## src/rtl/seq_divider.sv

```systemverilog
// Sequential signed divider: 33-bit two's-complement operands, restoring
// division over 33 cycles on 34-bit magnitudes, truncating toward zero with
// the remainder taking the dividend's sign. Divide-by-zero and the single
// overflow case (-2^32 / -1) are resolved early without iterating.
module seq_divider (
  input  logic        Clk,
  input  logic        Reset,
  input  logic        Run,
  input  logic [32:0] opA,
  input  logic [32:0] opB,
  output logic        ready,
  output logic [32:0] Qval,
  output logic [32:0] Rval,
  output logic        div_by_zero
);

  typedef enum logic [1:0] {
    IDLE  = 2'd0,
    SETUP = 2'd1,
    ITER  = 2'd2,
    FIXUP = 2'd3
  } state_t;

  localparam logic [32:0] MIN_A   = 33'h1_0000_0000;  // -2^32
  localparam logic [32:0] MINUS_1 = 33'h1_FFFF_FFFF;
  localparam logic [5:0]  LAST    = 6'd32;            // 33 steps: 0..32

  state_t      r_state;
  state_t      w_next;

  logic [32:0] r_a;        // operands captured at acceptance
  logic [32:0] r_b;
  logic [33:0] r_rem;      // partial remainder
  logic [32:0] r_quo;      // dividend bits shifting out, quotient bits shifting in
  logic [33:0] r_dvs;      // |divisor|
  logic [5:0]  r_cnt;
  logic        r_sign_q;
  logic        r_sign_r;
  logic [32:0] r_q_out;
  logic [32:0] r_r_out;
  logic        r_dbz;

  logic        w_b_zero;
  logic        w_ovf;
  logic        w_special;
  logic [33:0] w_a_ext;
  logic [33:0] w_b_ext;
  logic [33:0] w_a_mag;
  logic [33:0] w_b_mag;
  logic [33:0] w_shift;
  logic [33:0] w_diff;
  logic        w_last;

  // 34-bit magnitudes so that |-2^32| is exact.
  assign w_a_ext   = {r_a[32], r_a};
  assign w_b_ext   = {r_b[32], r_b};
  assign w_a_mag   = r_a[32] ? (34'd0 - w_a_ext) : w_a_ext;
  assign w_b_mag   = r_b[32] ? (34'd0 - w_b_ext) : w_b_ext;

  assign w_b_zero  = (r_b == 33'd0);
  assign w_ovf     = (r_a == MIN_A) && (r_b == MINUS_1);
  assign w_special = w_b_zero || w_ovf;

  // One restoring step: shift in next dividend bit, trial-subtract divisor.
  // The shifted value is below 2^33 and the divisor at most 2^32, so bit 33
  // of the 34-bit difference is a reliable sign.
  assign w_shift   = {r_rem[32:0], r_quo[32]};
  assign w_diff    = w_shift - r_dvs;
  assign w_last    = (r_cnt == LAST);

  assign ready       = (r_state == IDLE);
  assign Qval        = r_q_out;
  assign Rval        = r_r_out;
  assign div_by_zero = r_dbz;

  // Next-state logic.
  always_comb begin
    // NOTE: default first so every path assigns w_next and no latch is inferred.
    w_next = r_state;
    case (r_state)
      IDLE:    if (Run)    w_next = SETUP;
      SETUP:   w_next = w_special ? IDLE : ITER;
      ITER:    if (w_last) w_next = FIXUP;
      FIXUP:   w_next = IDLE;
      default: w_next = IDLE;
    endcase
  end

  // State register with synchronous reset taking priority over Run.
  always_ff @(posedge Clk) begin
    // NOTE: non-blocking assignments in clocked blocks so every register
    // samples pre-edge values regardless of statement order.
    if (Reset) r_state <= IDLE;
    else       r_state <= w_next;
  end

  // Datapath: operand capture, setup, iteration and sign fix-up.
  always_ff @(posedge Clk) begin
    // NOTE: only the counter and visible results are reset; working registers
    // are always loaded in SETUP before use, so they need no reset.
    if (Reset) begin
      r_cnt   <= 6'd0;
      r_q_out <= 33'd0;
      r_r_out <= 33'd0;
      r_dbz   <= 1'b0;
    end else begin
      case (r_state)
        IDLE: begin
          if (Run) begin
            r_a <= opA;
            r_b <= opB;
          end
        end
        SETUP: begin
          r_rem    <= 34'd0;
          r_quo    <= w_a_mag[32:0];
          r_dvs    <= w_b_mag;
          r_sign_q <= r_a[32] ^ r_b[32];
          r_sign_r <= r_a[32];
          r_cnt    <= 6'd0;
          if (w_b_zero) begin
            r_q_out <= MINUS_1;
            r_r_out <= r_a;
            r_dbz   <= 1'b1;
          end else if (w_ovf) begin
            r_q_out <= r_a;
            r_r_out <= 33'd0;
            r_dbz   <= 1'b0;
          end
        end
        ITER: begin
          r_rem <= w_diff[33] ? w_shift : w_diff;
          r_quo <= {r_quo[31:0], ~w_diff[33]};
          r_cnt <= r_cnt + 6'd1;
        end
        FIXUP: begin
          r_q_out <= r_sign_q ? (33'd0 - r_quo) : r_quo;
          r_r_out <= r_sign_r ? (33'd0 - r_rem[32:0]) : r_rem[32:0];
          r_dbz   <= 1'b0;
        end
        default: ;
      endcase
    end
  end

endmodule

```

## config.mk

```make
export PLATFORM = ihp-sg13g2
export DESIGN_NAME = seq_divider
export DESIGN_NICKNAME = d
export VERILOG_FILES = /design/src/rtl/seq_divider.sv
export SDC_FILE = /design/constraint.sdc
export NUM_CORES = 1
export LEC_CHECK = 0
export BUFFER_PORTS_ARGS = -buffer_cell sg13g2_buf_4
export CAP_MARGIN = 20
export CELL_PAD_IN_SITES_DETAIL_PLACEMENT = 2
export CELL_PAD_IN_SITES_GLOBAL_PLACEMENT = 2
export CORE_MARGIN = 20
export CORE_UTILIZATION = 36
export CTS_CLUSTER_DIAMETER = 150
export CTS_CLUSTER_SIZE = 6
export DETAILED_ROUTE_END_ITERATION = 6
export MAX_ROUTING_LAYER = Metal4
export PLACE_DENSITY = 0.79
export SLEW_MARGIN = 20
export SYNTH_ARGS = -nofsm -noshare
export SYNTH_HDL_FRONTEND = slang
export SYNTH_SLANG_ARGS = --single-unit
```

## constraint.sdc

```tcl
create_clock -name Clk -period 2.1 [get_ports Clk]
set_input_delay 0.315 -clock Clk [delete_from_list [all_inputs] [get_ports Clk]]
set_output_delay 0.315 -clock Clk [all_outputs]
set_load 0.05 [all_outputs]
```

==> results of run 1 <==
[routing by layer]
layer	share of wire (%)	vias up
Metal1	-	7699
Metal2	56	7360
Metal3	41	319
Metal4	2.7	0
Metal5	0	-
[path summary, 6_finish.rpt]
kind              depth (start not counted)             startpoint  slack [ns]               endpoint
setup / recovery                         16       r_b[3]$_DFFE_PP_       -0.38  Rval[14]$_SDFFE_PP0P_
hold reg to reg                           2  Rval[25]$_SDFFE_PP0P_        0.30  Rval[25]$_SDFFE_PP0P_
setup reg to reg                         16       r_b[3]$_DFFE_PP_       -0.38  Rval[14]$_SDFFE_PP0P_
hold / removal                            2                  Reset        0.21  r_cnt[5]$_SDFFE_PP0P_
[cell type report]
class | instances | area, µm²
Clock buffer | 58 | 2609
Timing Repair Buffer | 585 | 6679
Fill cell | 5109 | 41390
Tie cell | 243 | 1764
Inverter | 69 | 375.6
Sequential cell | 243 | 11910
Multi-Input combinational cell | 1354 | 14760
[power groups by stage]
stage               Sequential [W]  Combinational (W)  Clock (W)
global route               0.00888             0.0102    0.00593
CTS                        0.00875            0.00900    0.00574
detailed placement         0.00878            0.00829          0
global placement           0.00871            0.00784          0
floorplan                  0.00812            0.00620          0
finish                     0.00877            0.00940    0.00571
[sequential cells by signal, summed over array words and instances (netlist names), 2 cells and up]
register	count
r_dvs	34
r_a	33
Qval	33
r_quo	33
r_state	2
r_cnt	6
r_b	33
r_rem	33
Rval	33
[worst max-delay path, delay by kind of cell (launching register included)]
kind | cells | cell delay (ns)
simple gates | 10 | 1.51
flops | 1 | 0.18
buf+inv | 5 | 0.50
compound gates | 1 | 0.13
[Yosys cell counts]
cell and number:
nor4_1 17, buf_8 7, nor2_1 111, nand3_1 42
buf_16 6, nor2b_2 1, nand2b_1 76, a21oi_2 25
a21o_1 16, or3_1 12, inv_1 69, and2_1 20
and3_1 7, nor3_1 68, nand4_1 27, nor4_2 7
nor2_2 28, mux2_1 88, a21oi_1 110, xnor2_1 107
nand2_1 181, o21ai_1 151, or2_1 34, nor3_2 1
and4_1 2, a221oi_1 54, dfrbpq_1 243, buf_2 21
or4_1 11, a22oi_1 46, nor2b_1 47, buf_4 19
nand3b_1 10, buf_1 215, nand2b_2 1, tiehi 1
xor2_1 54
[metrics by stage]
step | setup TNS [ns] | area (µm²) | instances
floorplan | -1.345 | 31120 | 2177
global placement | -18.98 | 33730 | 2439
detailed placement | -29.52 | 33740 | 2440
CTS | -22.13 | 37280 | 2529
global route | -42.39 | 38100 | 2552
finish | -27.43 | 38100 | 2552
[cell families (layout without fill, tap and decap cells)]
logic type | count (synthesis) | count (layout)
and+or+nand+nor | 703 | 703
buffers and inverters | 337 | 712
xor gates and xnor gates | 161 | 161
DFF | 243 | 243
AOI/OAI and AO/OA | 402 | 402
other | 1 | 243
muxes | 88 | 88
[repair_timing]
item / 4_1_cts / 5_1_grt
setup buffers: 31 / 34
hold buffers: 0 / 0
gates cloned: 0 / 0
gates resized for setup: 87 / 83
endpoints found under the setup margin: 108 / 117
pin swaps: 62 / 73
==> results.md, run 1 <==
* Metal4 Use GR at 0.1445%
* Global-route wire length before repair at 126,500 µm
* CTS Root Buffer Type: buf_16
* Worst hold margin at 0.2132 ns
* Top cell by count, worst path: buf_8
* Setup-failing EPs final at 107
* Final period utilization at 117.9%
* GRT Metal2 Usage at 26.56%
* Relative slew slack at 83.65%
* Synth Register Bits at 243
* RSZ-0062 raised after global routing: yes
* Mapped Cells at 1,935
* Leakage at 2803 nW
* Mux share of post-synthesis cell area at 5.475%
* CTS buffer count at 50
* Slew @ Worst Pin at 0.4099 ns
* XOR/XNOR Fraction of Synth Area at 8.014%
* Vias in the first global route at 16,340
* Max Fclk at 403.9 MHz
* Design internal power at 0.01606 W
* I/O pin count at 137
* CP endpoint kind: flop
* Total Routed Length at 86,070 µm
* # clock sinks at 243
* Row cnt at 74
* Post-synth top area cell: dfrbpq_1
* Maximum root-to-sink buffer count at 3
* Drt initial violations at 784
* Failing checks: negative setup slack
* Routed wl Metal4 at 2298 µm
* # port buffers at 136
* Tap Count at 0
* Crit path kind: reg -> reg
* Required time of the worst setup path at 2.22 ns
* Antenna cells at 0
* Psw at 0.007817 W
* Final hold vios at 0
* Wirelength per Cell at 33.72 µm
* Reg clk slew, reported paths at 0.02 ns
* Chip Width at 324.6 µm
* Gpl congestion at 0.6526
* Sequential power share at 36.7%
* Syn Area/Cell at 15.07 µm²
* Worst path slowest cell: or4_1
* Initial antenna violation count at 0
* Largest stage delay on the critical path at 0.25 ns
* CORE AREA at 0.07949 mm²
* Layout area overhead at 30.64%
* CP Data Arrival Time at 2.60 ns
* Metal2 WL at 48,140 µm
* Yosys cell types at 37
* Compound-Gate Fraction of Synth Area at 14.46%
* Main combinational cell family by area after synthesis: simple AND/OR/NAND/NOR gates
* Largest net degree at the start of global routing at 9
* Clock latency on the worst-skew pair at 0.28 ns
* Power Dens Cells at 626.7 mW/mm²
* GR Util All Layers at 14.18%
* Antenna Violating Nets Remaining at 0
* Metal3 track demand over resource at 15.50%
* Commonest non-fill, non-tap cell in the layout: buf_1
* Die Ht at 324.6 µm
* Die area at 0.1054 mm²
* # H-tree levels at 3
* Tot Pwr at 0.02388 W
* Dpl ws at -0.4364 ns
* Post-Route Skew at 0.009436 ns
* Worst setup SP type: flop
* Max-fanout violation count at 0
* Combinational share of power at 39.4%
* Metal3 Routed Length at 35,630 µm
* Simple-gate portion of the synthesized area at 21.47%
* Max cap viols at 0
* Fin nets at 2,615
* Vias at 15,380
* Worst-path cell chain: nor4_2, nand4_1, buf_2, nor4_2, nand2b_1, or4_1, nor4_2, nand2_2, buf_8, buf_8, or2_1, nor2_2, buf_8, buf_8, a221oi_1, nor3_1
* Most frequent cells in the layout: buf_1 (351), tiehi (243), dfrbpq_1 (241)
* Slew Viols, Final at 0
* DRC viols at 0
* DRT Pass-1 Iters at 4
* Gr ovfl total at 0
* Final worst-path setup slack at -0.3761 ns
* Starting density of the core at 36.69%
* Final Util at 47.93%
* Share of the synthesized area in the top cell type at 40.82%
* CP Max Fanout at 5
* Switching Fraction at 32.74%
* HPWL after DPL at 66,830 µm
* Share of the yosys chip area belonging to registers at 40.82%
* Synth top area cells: dfrbpq_1 (41%), mux2_1 (5.5%), buf_1 (5.4%), xnor2_1 (5.3%), o21ai_1 (4.7%)
* Synthesized area at 0.02916 mm²
* Status: finished with violations
* Clock network power share at 23.9%
* Hold WC Path Type: in -> reg
* Max VDD drop at 36.75 mV
* Share of layout cells above drive strength 1 at 16.58%
* Most Crowded Layer GR: Metal2
* Period minus WS final at 2.476 ns
* Drt via density at 6.026
* TritonCTS clock tree: done
* Ys Warns at 1
No activity file was read; power rests on OpenSTA's default activity.
==> inputs of run 2 (changes only) <==
--- a/config.mk
+++ b/config.mk
@@ -5,12 +5,14 @@
 export SDC_FILE = /design/constraint.sdc
 export NUM_CORES = 1
 export LEC_CHECK = 0
+export ABC_AREA = 1
 export BUFFER_PORTS_ARGS = -buffer_cell sg13g2_buf_4
 export CAP_MARGIN = 20
 export CELL_PAD_IN_SITES_DETAIL_PLACEMENT = 2
 export CELL_PAD_IN_SITES_GLOBAL_PLACEMENT = 2
 export CORE_MARGIN = 20
-export CORE_UTILIZATION = 36
+export CORE_UTILIZATION = 35
+export CTS_BUF_LIST = sg13g2_buf_4 sg13g2_buf_8 sg13g2_buf_16
 export CTS_CLUSTER_DIAMETER = 150
 export CTS_CLUSTER_SIZE = 6
 export DETAILED_ROUTE_END_ITERATION = 6
==> results.md, run 2 <==
* Status: finished with violations
* Failing checks: negative setup slack
* Yosys cell types at 37
* CTS buffer count at 50
* Routed wl Metal4 at 13,760 µm
* Required time of the worst setup path at 2.25 ns
* Drt via density at 6.561
* Final period utilization at 212.6%
* Post-synth top area cell: dfrbpq_1
* Share of the synthesized area in the top cell type at 42.62%
* Critical register-to-register path startpoint: r_a[2]$_DFFE_PP_
* CTS Hold Bufs at 0
* Gpl congestion at 0.6044
* Filler Cells Inserted at 5,112
* CORE AREA at 0.07895 mm²
* Register area at 0.01192 mm²
* Power Dens Cells at 678.2 mW/mm²
* Gr ovfl total at 0
* Fin nets at 3,108
* Slew @ Worst Pin at 0.4144 ns
* Row cnt at 74
* Largest stage delay on the critical path at 0.21 ns
* # H-tree levels at 3
* Vias in the first global route at 21,030
* Antenna Violating Nets Remaining at 0
* Psw at 0.01064 W
* # port buffers at 136
* CP Max Fanout at 8
* Global-route wire length before repair at 187,900 µm
* Most Crowded Layer GR: Metal2
* Die Ht at 322.5 µm
* Top cell by count, worst path: nor2_2
* Layout area overhead at 46.21%
* Number of flip-flops in the largest register at 34
* Max-fanout violation count at 0
* Multi-input gate area at 0.01387 mm²
* Hold WC Path Type: in -> reg
* Combinational share of power at 46.0%
* Share of layout cells above drive strength 1 at 22.10%
* Worst setup SP type: flop
* Largest net degree at the start of global routing at 9
* Post-Route Skew at 0.01540 ns
* Synth Register Bits at 243
* Setup-failing EPs final at 138
* Starting density of the core at 35.38%
* Total Routed Length at 129,500 µm
* GR Util All Layers at 22.64%
* Final worst-path setup slack at -2.364 ns
* Sequential power share at 32.5%
* Metal3 track demand over resource at 19.14%
* Switching Fraction at 38.43%
* Chip Width at 322.5 µm
* Synth cell count leaders: nand2_1 (251), dfrbpq_1 (243), o21ai_1 (225)
* Leakage at 2627 nW
* # clock sinks at 243
* Worst path slowest cell: nand3b_1
* Mapped Cells at 1,993
* HPWL after DPL at 65,730 µm
* DRC viols at 0
* Crit path kind: reg -> reg
* RSZ-0062 raised after global routing: yes
* Synthesized area at 0.02793 mm²
* DRT Pass-1 Iters at 5
* Vias at 19,980
* Final hold vios at 0
* I/O pin count at 137
* Antenna cells at 0
* Setup TNS at -231.62 ns
* Metal3 Routed Length at 45,090 µm
* Slew Viols, Final at 0
* Share of the yosys chip area belonging to registers at 42.62%
* Clock network power share at 21.5%
* Ys Warns at 1
* Tot Pwr at 0.02770 W
* Max VDD drop at 17.44 mV
* TritonCTS clock tree: done
* Metal4 Use GR at 4.924%
* CP Data Arrival Time at 4.62 ns
* Metal2 WL at 70,620 µm
* Design internal power at 0.01705 W
* Syn Area/Cell at 14.02 µm²
* Period minus WS final at 4.464 ns
* Die area at 0.1040 mm²
* Drt initial violations at 1,549
* Largest Register: r_dvs
* Initial antenna violation count at 0
* Synth top area cells: dfrbpq_1 (43%), o21ai_1 (7.3%), a21oi_1 (7.3%), nand2_1 (6.5%), nor2_1 (5.0%)
* Wirelength per Cell at 42.52 µm
* Synth Flop Type: dfrbpq_1
* CTS Root Buffer Type: buf_16
* Top-count cell post-synth: nand2_1
* Most frequent cells in the layout: buf_1 (646), tiehi (243), dfrbpq_1 (237)
* Clock latency on the worst-skew pair at 0.30 ns
* Relative slew slack at 83.47%
* Commonest non-fill, non-tap cell in the layout: buf_1
* Max Fclk at 224.0 MHz
* Maximum root-to-sink buffer count at 3
* Reg clk slew, reported paths at 0.02 ns
* Hold Crit Start: opB[15]
* Max cap viols at 0
* CP endpoint kind: flop
* Worst Setup SP: r_a[2]$_DFFE_PP_
* GRT Metal2 Usage at 44.75%
* Tap Count at 0
-- run 2: cell count changes after synthesis, sizes merged, moves of 68 or more --
cell / previous run / this run
a21oi: 135 / 269
inv: 69 / 192
nand3: 42 / 154
buf: 268 / 161
nor2: 139 / 233
nand2: 181 / 263
o21ai: 151 / 225
mux2: 88 / 20
-- run 2: cell type report --
| type | instances | share of cell area, % |
|---|---|---|
| repair buffers | 913 | 23.27 |
| inverters | 192 | 2.896 |
| clock buffers | 58 | 6.388 |
| multi-input cells | 1396 | 33.96 |
| tie cells | 243 | 4.318 |
| flip-flops and latches | 243 | 29.17 |
-- run 2: cells by family (layout without fill, tap and decap cells) --
family / Yosys count / count (layout) / synth area share (%)
flops: 243 / 243 / 42.62
mux: 20 / 20 / 1.299
buf+inv: 353 / 1163 / 10.59
compound gates: 529 / 529 / 18.37
other cells: 1 / 243 / 0.02598
xor+xnor: 62 / 62 / 3.222
simple gates: 785 / 785 / 23.88
-- run 2: critical path: cells and delay by family (launching register included) --
family,cells,cell delay (ns)
AOI/OAI and AO/OA,3,0.42
DFF,1,0.19
and+or+nand+nor,26,3.15
buffers and inverters,7,0.54
-- run 2: final timing paths --
check                          end  slack (ns)  cells after the start
max          Qval[32]$_SDFFE_PP0P_       -2.36                     36
min              r_b[15]$_DFFE_PP_        0.21                      3
max reg2reg  Qval[32]$_SDFFE_PP0P_       -2.36                     36
min reg2reg   Rval[0]$_SDFFE_PP0P_        0.31                      2
-- run 2: timing repair --
action / 4_1_cts / 5_1_grt
resized for setup: 112 / 206
setup endpoints to repair: 130 / 152
setup buffers: 473 / 155
pin swaps: 44 / 130
-- run 2: per-layer routing --
metal   part of all wire, %  vias to the layer above
Metal1                    -                     8654
Metal5                    0                        -
Metal4                   11                        0
Metal2                   55                    10100
Metal3                   35                     1224
-- run 2: power groups by stage --
stage                     Combinational [W]  Clock (W)  Sequential [W]
after global placement              0.00806          0         0.00876
final                                0.0127    0.00597         0.00900
after CTS                           0.00999    0.00574         0.00880
after detailed placement            0.00857          0         0.00882
after floorplan                     0.00567          0         0.00873
after global routing                 0.0136    0.00615         0.00911
-- run 2: per-stage QoR --
step | utilization [%] | hold slack (ns) | instances | cell area [µm²] | worst slack (ns)
2_1_floorplan | - | 0.2651 | 2235 | 30230 | -0.9989
3_3_place_gp | 43.44 | 0.2823 | 2722 | 34290 | -1.193
3_5_place_dp | 43.44 | 0.3021 | 2722 | 34290 | -1.453
4_1_cts | 52.05 | 0.1552 | 3253 | 41100 | -1.358
5_1_grt | 51.74 | 0.1621 | 3045 | 40840 | -2.643
6_report | 51.74 | 0.2110 | 3045 | 40840 | -2.364
==> inputs of run 3 (changes only) <==
--- a/config.mk
+++ b/config.mk
@@ -10,7 +10,7 @@
 export CAP_MARGIN = 20
 export CELL_PAD_IN_SITES_DETAIL_PLACEMENT = 2
 export CELL_PAD_IN_SITES_GLOBAL_PLACEMENT = 2
-export CORE_MARGIN = 20
+export CORE_MARGIN = 35
 export CORE_UTILIZATION = 35
 export CTS_BUF_LIST = sg13g2_buf_4 sg13g2_buf_8 sg13g2_buf_16
 export CTS_CLUSTER_DIAMETER = 150
==> results.md, run 3 (synthesis results as in run 2) <==
* Largest net degree at the start of global routing at 9
* Crit path kind: reg -> reg
* CP endpoint kind: flop
* RSZ-0062 raised after global routing: yes
* Global-route wire length before repair at 165,400 µm
* Most frequent cells in the layout: buf_1 (529), tiehi (243), dfrbpq_1 (236)
* Filler Cells Inserted at 5,091
* Starting density of the core at 35.87%
* Relative slew slack at 85.67%
* Hold Path Stages at 3
* CP Data Arrival Time at 4.06 ns
* Setup TNS at -176.10 ns
* Max VDD drop at 32.08 mV
* Share of layout cells above drive strength 1 at 21.09%
* Clock latency on the worst-skew pair at 0.29 ns
* Failing checks: negative setup slack
* Dpl ws at -1.431 ns
* Vias in the first global route at 19,870
* Top cell by count, worst path: nor2_2
* Slew @ Worst Pin at 0.3592 ns
* Worst Setup SP: r_b[0]$_DFFE_PP_
* Drt via density at 6.163
* Fin nets at 2,975
* Final hold vios at 0
* Largest Register: r_dvs
* Max Fclk at 255.7 MHz
* Leakage at 2637 nW
* Post-route cell area at 0.03920 mm²
* Number of flip-flops in the largest register at 34
* Drt initial violations at 1,037
* # clock sinks at 243
* Setup-failing EPs final at 138
* Tap Count at 0
* Status: finished with violations
* Final worst-path setup slack at -1.811 ns
* Wirelength per Cell at 37.21 µm
* Max-fanout violation count at 0
* Row cnt at 73
* Initial antenna violation count at 0
* CP Max Fanout at 7
* Worst setup SP type: flop
* Antenna cells at 0
* Antenna Violating Nets Remaining at 0
* CTS buffer count at 50
* CTS Root Buffer Type: buf_16
* # port buffers at 136
* Critical register-to-register path startpoint: r_b[0]$_DFFE_PP_
* Slew Viols, Final at 0
* Largest stage delay on the critical path at 0.19 ns
* HPWL after DPL at 64,170 µm
* Die Ht at 352.5 µm
* GR Util All Layers at 16.11%
* Commonest non-fill, non-tap cell in the layout: buf_1
* # H-tree levels at 3
* Chip Width at 352.5 µm
* Hold WC Path Type: in -> reg
* CORE AREA at 0.07788 mm²
* TritonCTS clock tree: done
* Layout area overhead at 40.32%
* Post-Route Skew at 0.01274 ns
* Dpl cell area at 0.03417 mm²
* # placed instances at 2,713
* I/O pin count at 137
* Vias at 17,950
* R2R cell count at 39
* Gr ovfl total at 0
* CTS Hold Bufs at 0
* Required time of the worst setup path at 2.25 ns
* Hold Crit Start: opA[3]
* Finished Layout Cells at 2,912
* Reg clk slew, reported paths at 0.03 ns
* Maximum root-to-sink buffer count at 3
* Worst path slowest cell: dfrbpq_2
* Max cap viols at 0
* Total Routed Length at 108,400 µm
* DRC viols at 0
* Gpl congestion at 0.6398
* DRT Pass-1 Iters at 5
* Die area at 0.1243 mm²
* Power Dens Cells at 634.0 mW/mm²
* Period minus WS final at 3.911 ns
* Final period utilization at 186.2%
## run 3: power breakdown
| group | switching [W] | internal (W) |
|---|---|---|
| Combinational | 0.00615 | 0.00396 |
| Sequential | 0.000822 | 0.00809 |
| Clock | 0.00186 | 0.00397 |
| Total | 0.00883 | 0.0160 |
## run 3: final cells by class
type	count	area, µm²	area share [%]
Clock buffer	58	2609	6.656
Tie cell	243	1764	4.499
Sequential cell	243	11920	30.40
Multi-Input combinational cell	1396	13700	34.95
Timing Repair Buffer	780	8047	20.53
Inverter	192	1161	2.962
## run 3: worst paths after layout
kind | endpoint | slack [ns]
setup / recovery | Rval[13]$_SDFFE_PP0P_ | -1.81
hold / removal | r_a[3]$_DFFE_PP_ | 0.21
setup reg to reg | Rval[13]$_SDFFE_PP0P_ | -1.81
hold reg to reg | r_dvs[18]$_DFFE_PP_ | 0.30
## run 3: routing by layer
metal / vias up / global-route usage (%) / routed length [µm]
Metal4: 0 / 1.593 / 5504
Metal3: 603 / 15.93 / 42790
Metal2: 8941 / 30.86 / 60070
Metal1: 8404 / - / -
Metal5: - / - / 0
## run 3: critical path, delay by kind of cell (launching register included)
family	cells	cell delay [ns]
buffers and inverters	9	0.74
flip-flops	1	0.19
AND/OR/NAND/NOR	28	2.67
AO/OA/AOI/OAI	2	0.15
## run 3: stage by stage
stage	hold slack, ns	power, W	util [%]
after floorplan	0.2651	0.01441	-
after global placement	0.2741	0.01666	43.88
after detailed placement	0.2827	0.01719	43.88
after CTS	0.1567	0.02330	51.24
after global routing	0.1655	0.02605	50.33
final	0.2104	0.02485	50.33
## run 3: timing repair
| item | 4_1_cts | 5_1_grt |
|---|---|---|
| cloned | 0 | 0 |
| endpoints found under the hold margin | 0 | 0 |
| pin swaps | 25 | 95 |
| setup endpoints to repair | 130 | 146 |
| setup buffers | 357 | 82 |
| gates resized for setup | 79 | 165 |
